===== src/rtl/seq_shifter_if.sv =====
// Request/response bundle for the iterative shifter.
// Signal names follow the shifter's point of view: _i flows into the shifter, _o flows out.
interface seq_shifter_if #(
    parameter int unsigned WIDTH   = 32,
    parameter int unsigned SHAMT_W = $clog2(WIDTH)
);
    logic               in_valid_i;
    logic               in_ready_o;
    logic [WIDTH-1:0]   shift_in_i;
    logic [SHAMT_W-1:0] shift_amount_i;
    logic               arith_shift_i;
    logic               left_shift_i;
    logic               out_valid_o;
    logic               out_ready_i;
    logic [WIDTH-1:0]   shift_out_o;
    logic               busy_o;

    // Requester/consumer side
    modport master (
        output in_valid_i, shift_in_i, shift_amount_i, arith_shift_i, left_shift_i, out_ready_i,
        input  in_ready_o, out_valid_o, shift_out_o, busy_o
    );

    // Shifter side
    modport slave (
        input  in_valid_i, shift_in_i, shift_amount_i, arith_shift_i, left_shift_i, out_ready_i,
        output in_ready_o, out_valid_o, shift_out_o, busy_o
    );
endinterface


===== src/rtl/seq_shifter.sv =====
// Iterative shifter: moves the operand one bit position per clock, then holds the
// result until the consumer accepts it. WIDTH must match the connected interface.
module seq_shifter #(
    parameter int unsigned WIDTH   = 32,
    parameter int unsigned SHAMT_W = $clog2(WIDTH)
) (
    input  logic         clk_i,
    input  logic         rst_ni,
    seq_shifter_if.slave bus
);

    typedef enum logic [1:0] {StIdle, StShift, StDone} state_e;

    state_e             state_q, state_d;
    logic [WIDTH-1:0]   data_q, data_d;
    logic [SHAMT_W-1:0] count_q, count_d;
    logic               arith_q, arith_d;
    logic               left_q, left_d;

    // State, data, remaining count and latched controls
    always_ff @(posedge clk_i or negedge rst_ni) begin
        if (!rst_ni) begin
            state_q <= StIdle;
            data_q  <= '0;
            count_q <= '0;
            arith_q <= 1'b0;
            left_q  <= 1'b0;
        end else begin
            state_q <= state_d;
            data_q  <= data_d;
            count_q <= count_d;
            arith_q <= arith_d;
            left_q  <= left_d;
        end
    end

    // Next-state: load on accept, one bit per cycle while count != 0, hold in DONE
    always_comb begin
        state_d = state_q;
        data_d  = data_q;
        count_d = count_q;
        arith_d = arith_q;
        left_d  = left_q;
        case (state_q)
            StIdle: begin
                if (bus.in_valid_i) begin
                    data_d  = bus.shift_in_i;
                    count_d = bus.shift_amount_i;
                    arith_d = bus.arith_shift_i;
                    left_d  = bus.left_shift_i;
                    state_d = StShift;
                end
            end
            StShift: begin
                if (count_q != '0) begin
                    count_d = count_q - SHAMT_W'(1);
                    if (left_q) begin
                        data_d = {data_q[WIDTH-2:0], 1'b0};
                    end else begin
                        // Arithmetic right replicates the MSB, logical right fills zero
                        data_d = {arith_q & data_q[WIDTH-1], data_q[WIDTH-1:1]};
                    end
                end else begin
                    state_d = StDone;
                end
            end
            StDone: begin
                if (bus.out_ready_i) begin
                    state_d = StIdle;
                end
            end
            default: state_d = StIdle;
        endcase
    end

    // Handshake and status outputs decoded from the state
    always_comb begin
        bus.in_ready_o  = (state_q == StIdle);
        bus.out_valid_o = (state_q == StDone);
        bus.busy_o      = (state_q != StIdle);
        bus.shift_out_o = data_q;
    end

endmodule

===== src/flat_wrapper.sv =====
// flat-port wrapper written by rule: the top's interface ports become plain ports
module seq_shifter_flat 
#(
    parameter int unsigned WIDTH   = 32,
    parameter int unsigned SHAMT_W = $clog2(WIDTH)
)
  (clk_i, rst_ni, bus_in_valid_i, bus_shift_in_i, bus_shift_amount_i, bus_arith_shift_i, bus_left_shift_i, bus_out_ready_i, bus_in_ready_o, bus_out_valid_o, bus_shift_out_o, bus_busy_o);
  seq_shifter_if #(.WIDTH(WIDTH), .SHAMT_W(SHAMT_W)) bus_i ();
  input  logic clk_i;
  input  logic rst_ni;
  input wire logic [$bits(bus_i.in_valid_i)-1:0] bus_in_valid_i;
  input wire logic [$bits(bus_i.shift_in_i)-1:0] bus_shift_in_i;
  input wire logic [$bits(bus_i.shift_amount_i)-1:0] bus_shift_amount_i;
  input wire logic [$bits(bus_i.arith_shift_i)-1:0] bus_arith_shift_i;
  input wire logic [$bits(bus_i.left_shift_i)-1:0] bus_left_shift_i;
  input wire logic [$bits(bus_i.out_ready_i)-1:0] bus_out_ready_i;
  output wire logic [$bits(bus_i.in_ready_o)-1:0] bus_in_ready_o;
  output wire logic [$bits(bus_i.out_valid_o)-1:0] bus_out_valid_o;
  output wire logic [$bits(bus_i.shift_out_o)-1:0] bus_shift_out_o;
  output wire logic [$bits(bus_i.busy_o)-1:0] bus_busy_o;
  assign bus_i.in_valid_i = bus_in_valid_i;
  assign bus_i.shift_in_i = bus_shift_in_i;
  assign bus_i.shift_amount_i = bus_shift_amount_i;
  assign bus_i.arith_shift_i = bus_arith_shift_i;
  assign bus_i.left_shift_i = bus_left_shift_i;
  assign bus_i.out_ready_i = bus_out_ready_i;
  assign bus_in_ready_o = bus_i.in_ready_o;
  assign bus_out_valid_o = bus_i.out_valid_o;
  assign bus_shift_out_o = bus_i.shift_out_o;
  assign bus_busy_o = bus_i.busy_o;
  seq_shifter #(.WIDTH(WIDTH), .SHAMT_W(SHAMT_W)) u_core (.clk_i(clk_i), .rst_ni(rst_ni), .bus(bus_i));
endmodule

===== config.mk =====
export PLATFORM = asap7
export DESIGN_NAME = seq_shifter_flat
export DESIGN_NICKNAME = d
export VERILOG_FILES = /design/src/rtl/seq_shifter_if.sv /design/src/rtl/seq_shifter.sv /design/src/flat_wrapper.sv
export SDC_FILE = /design/constraint.sdc
export NUM_CORES = 1
export LEC_CHECK = 0
export ABC_AREA = 1
export BUFFER_PORTS_ARGS = -buffer_cell BUFx2_ASAP7_75t_R
export CAP_MARGIN = 20
export CORE_AREA = 1 1 11 11.2
export CORNER = WC
export CTS_BUF_LIST = BUFx2_ASAP7_75t_R
export DETAILED_ROUTE_END_ITERATION = 6
export DIE_AREA = 0 0 12 12.2
export GPL_TIMING_DRIVEN = 0
export HOLD_SLACK_MARGIN = 2.0
export PLACE_DENSITY = 0.78
export SLEW_MARGIN = 20
export SYNTH_ARGS = -nofsm -noshare
export SYNTH_HDL_FRONTEND = slang
export SYNTH_SLANG_ARGS = --single-unit

===== constraint.sdc =====
# times in ps, capacitances in fF
create_clock -name clk_i -period 410 [get_ports clk_i]
set_input_delay 20.5 -clock clk_i [delete_from_list [all_inputs] [get_ports clk_i]]
set_output_delay 20.5 -clock clk_i [all_outputs]
set_load 5 [all_outputs]

==> summary.md <==
| Metric | Value |
|---|---|
| WS Path Type | `reg2reg` |
| Min-delay src | `bus_shift_amount_i[0]` |
| Nature of the critical path startpoint | `flip-flop` |
| Net Sw Power | `0.620 mW` |
| Unique cell type count in the Yosys netlist | `19` |
| Worst flop-to-flop path endpoint | `u_core.bus.shift_out_o[26]$_DFFE_PN0P_` |
| Routed length per instance | `1.55 um` |
| Total I/O pin count | `78` |
| # diodes | `0` |
| Clock latency at the later pin of the worst-skew pair | `83 ps` |
| WHS | `6.91 ps` |
| Clock power share | `3.9%` |
| Switching Share | `55.2%` |
| Pint | `0.502 mW` |
| CP endpoint kind | `flip-flop` |
| Reg clk slew, reported paths | `57 ps` |
| PD cells | `17300 nW/um2` |
| Total congestion overflow | `0` |
| Clock Tree Root | `BUFx2` |
| Vias | `3682` |
| Number of global-route vias before repair | `3732` |
| Clk sinks | `41` |
| RSZ-0062 raised after global routing | `false` |
| ANT nets after route | `0` |
| CP cell instances | `AND3x1 > INVx1 > OAI21x1 > BUFx3 > BUFx6f > NAND2x1 > NAND2x2` |
| Clock buffers created by TritonCTS | `5` |
| Gate power share | `78.8%` |
| Final nets | `599` |
| Synth top area share | `30.9%` |
| Post-synth ARST share | `100%` |
| Worst EP arrival | `448 ps` |
| Peak fanout along the critical path | `10` |
| Fin crit share | `96.2%` |
| Die X | `12 um` |
| Die Area | `146 um2` |
| DRC violations left | `0` |
| Synth Cell Area | `50.3 um2` |
| Max Clk Rate | `2.54 GHz` |
| Slowest CP cell | `DFFASRHQNx1` |
| Count of port buffers added during placement | `77` |
| CP peak stage delay | `121 ps` |
| Finish-stage setup viols | `0` |
| Via/cell ratio | `5.84` |
| Fill cell count | `568` |
| Max clock buf depth | `2` |
| Iter 0 DRT Violations | `27` |
| Reg power frac | `17.2%` |
| Largest net degree at the start of global routing | `42` |
| Register area share after synthesis | `30.9%` |
| Worst-Margin Slew | `110 ps` |
| Hold Path Sink | `u_core.count_q[0]$_DFFE_PN0P_` |
| Htree depth | `2` |
| Layout cell share with drive strength beyond 1 | `46.9%` |
| Drt first pass iters | `2` |
| Max Cap Viol | `0` |
| Die height | `12.2 um` |
| Total chip power | `1.12 mW` |
| YS warnings | `1` |
| TritonCTS clock tree | `built` |
| Hpwl dp | `745 um` |
| Cell area after placement | `59.9 um2` |
| Starting density of the core | `50.7%` |
| Row Count | `37` |
| Most common cell in the netlist | `OAI21x1` |
| Min-Delay Path Class | `in2reg` |
| Static Leak | `595 nW` |
| Synth top cells by count | `OAI21x1, NAND2x1, NAND2x2, DFFASRHQNx1, NOR2x1` |
| Routability Congestion | `0.522` |
| Final core utilization | `65.2%` |
| Status | `completed` |
| Post-Syn Instances | `379` |
| Top_reg_cell synth | `DFFASRHQNx1` |
| R2R depth | `7` |
| Area leader, netlist | `DFFASRHQNx1` |
| Required time of the critical path | `464 ps` |
| Routed WL | `977 um` |
| FF-to-FF setup slack | `16 ps` |
| First-pass GRT wire length | `1.68 mm` |
| Tot GR Track Use | `8.62%` |
| Max IR drop VDD | `6.80 mV` |
| Worst Hold Depth | `6` |
| Number of synthesized register bits | `41` |
| Syn avg cell area | `0.133 um2` |
| Relative slew margins | `65.5%` |
| Max Clock Skew | `10.8 ps` |
| Slew Viols, Final | `0` |
| Layout Area Growth over Synthesis | `28.5%` |
| Synth area leaders | `DFFASRHQNx1, NAND2x2, OAI21x1` |
| CORE AREA | `99.3 um2` |
| Final hold violation count | `0` |
| Post-route minimum period | `394 ps` |
| Design area | `64.7 um2` |
| Reg2reg start | `u_core.state_q[1]$_DFFE_PN0P_` |
## what timing repair did
item / in CTS / in global routing
pin swaps: 3 / 1
endpoints found under the hold margin: 81 / 0
gates cloned: 0 / 0
endpoints found under the setup margin: 31 / 26
setup buffers: 8 / 0
hold buffers: 46 / 0
## worst max-delay path, delay by kind of cell, from the launching register on
kind / cells / cell delay (ps)
buf+inv: 3 / 127
flops: 1 / 121
simple gates: 3 / 100
compound gates: 1 / 15
## sequential cells by signal, indices dropped and copies added (netlist names)
register                flops
u_core.state_q              2
u_core.count_q              5
u_core.left_q               1
u_core.bus.shift_out_o     32
u_core.arith_q              1
## metal layers
metal | vias up | track usage, % | wire, um
M5 | 0 | 2.22 | 32
M1 | 1469 | - | -
M6 | 0 | 0 | 0
M3 | 146 | 18.6 | 510
M2 | 2029 | 18.5 | 368
M4 | 38 | 2.54 | 65
M7 | - | 0 | 0
## power by group through the flow
| stage | sequential [mW] | combinational, mW | clock (mW) |
|---|---|---|---|
| 2_1_floorplan | 0.197 | 0.748 | 0 |
| 3_3_place_gp | 0.199 | 0.850 | 0 |
| 5_1_grt | 0.196 | 0.929 | 0.0472 |
| 4_1_cts | 0.194 | 0.884 | 0.0445 |
| 3_5_place_dp | 0.200 | 0.861 | 0 |
| 6_report | 0.193 | 0.885 | 0.0438 |
## per-stage QoR
stage | cells | setup TNS [ps] | worst slack (ps)
floorplan | 419 | 0 | 10.9
global placement | 570 | -631 | -23.7
detailed placement | 570 | -725 | -26.5
CTS | 631 | 0 | 3.44
global route | 631 | 0 | 1.44
finish | 631 | 0 | 15.7
## cells by family (layout without fill, tap and decap cells)
kind of cell	Yosys count	count (layout)	synth area share (%)
simple gates	184	184	39.7
compound gates	84	84	19.3
buf+inv	67	205	9.44
flops	41	41	30.9
xor+xnor	2	2	0.637
other cells	1	41	0.0869
## layout make-up
cell class	count	area [um2]	area share (%)
multi-input cells	270	30.0	46.4
repair buffers	131	9.64	14.9
tie cells	41	1.79	2.77
inverters	44	2.36	3.65
plain buffers	22	2.64	4.08
flip-flops and latches	41	15.5	24.0
clock inverters	2	0.131	0.203
clock buffers	6	0.437	0.676
well taps	74	2.16	3.34
## placed cells by master (no fill, tap or decap), types with 2 or more instances in the layout
cell type,instances
DFFASRHQNx1,41
AO21x1,3
BUFx12f,3
AND2x2,3
INVx1,14
OAI21x1,75
NAND2x1,74
BUFx6f,6
INVx2,31
AOI21x1,5
TIEHIx1,41
BUFx3,3
XOR2x2,2
NOR2x1,40
NAND2x2,62
BUFx2,145
NOR2x2,3
## how the worst max path moves through the flow
stage	startpoint	endpoint	slack, ps	depth (start not counted)
2_1_floorplan	u_core.count_q[0]$_DFFE_PN0P_	u_core.bus.shift_out_o[12]$_DFFE_PN0P_	11	7
3_3_place_gp	u_core.count_q[0]$_DFFE_PN0P_	u_core.bus.shift_out_o[24]$_DFFE_PN0P_	-24	7
3_5_place_dp	u_core.count_q[0]$_DFFE_PN0P_	u_core.bus.shift_out_o[28]$_DFFE_PN0P_	-26	7
4_1_cts	u_core.state_q[0]$_DFFE_PN0P_	u_core.bus.shift_out_o[26]$_DFFE_PN0P_	3	7
5_1_grt	u_core.state_q[1]$_DFFE_PN0P_	u_core.bus.shift_out_o[25]$_DFFE_PN0P_	1	6
6_report	u_core.state_q[1]$_DFFE_PN0P_	u_core.bus.shift_out_o[26]$_DFFE_PN0P_	16	7
(Power assumes the default switching activity.)
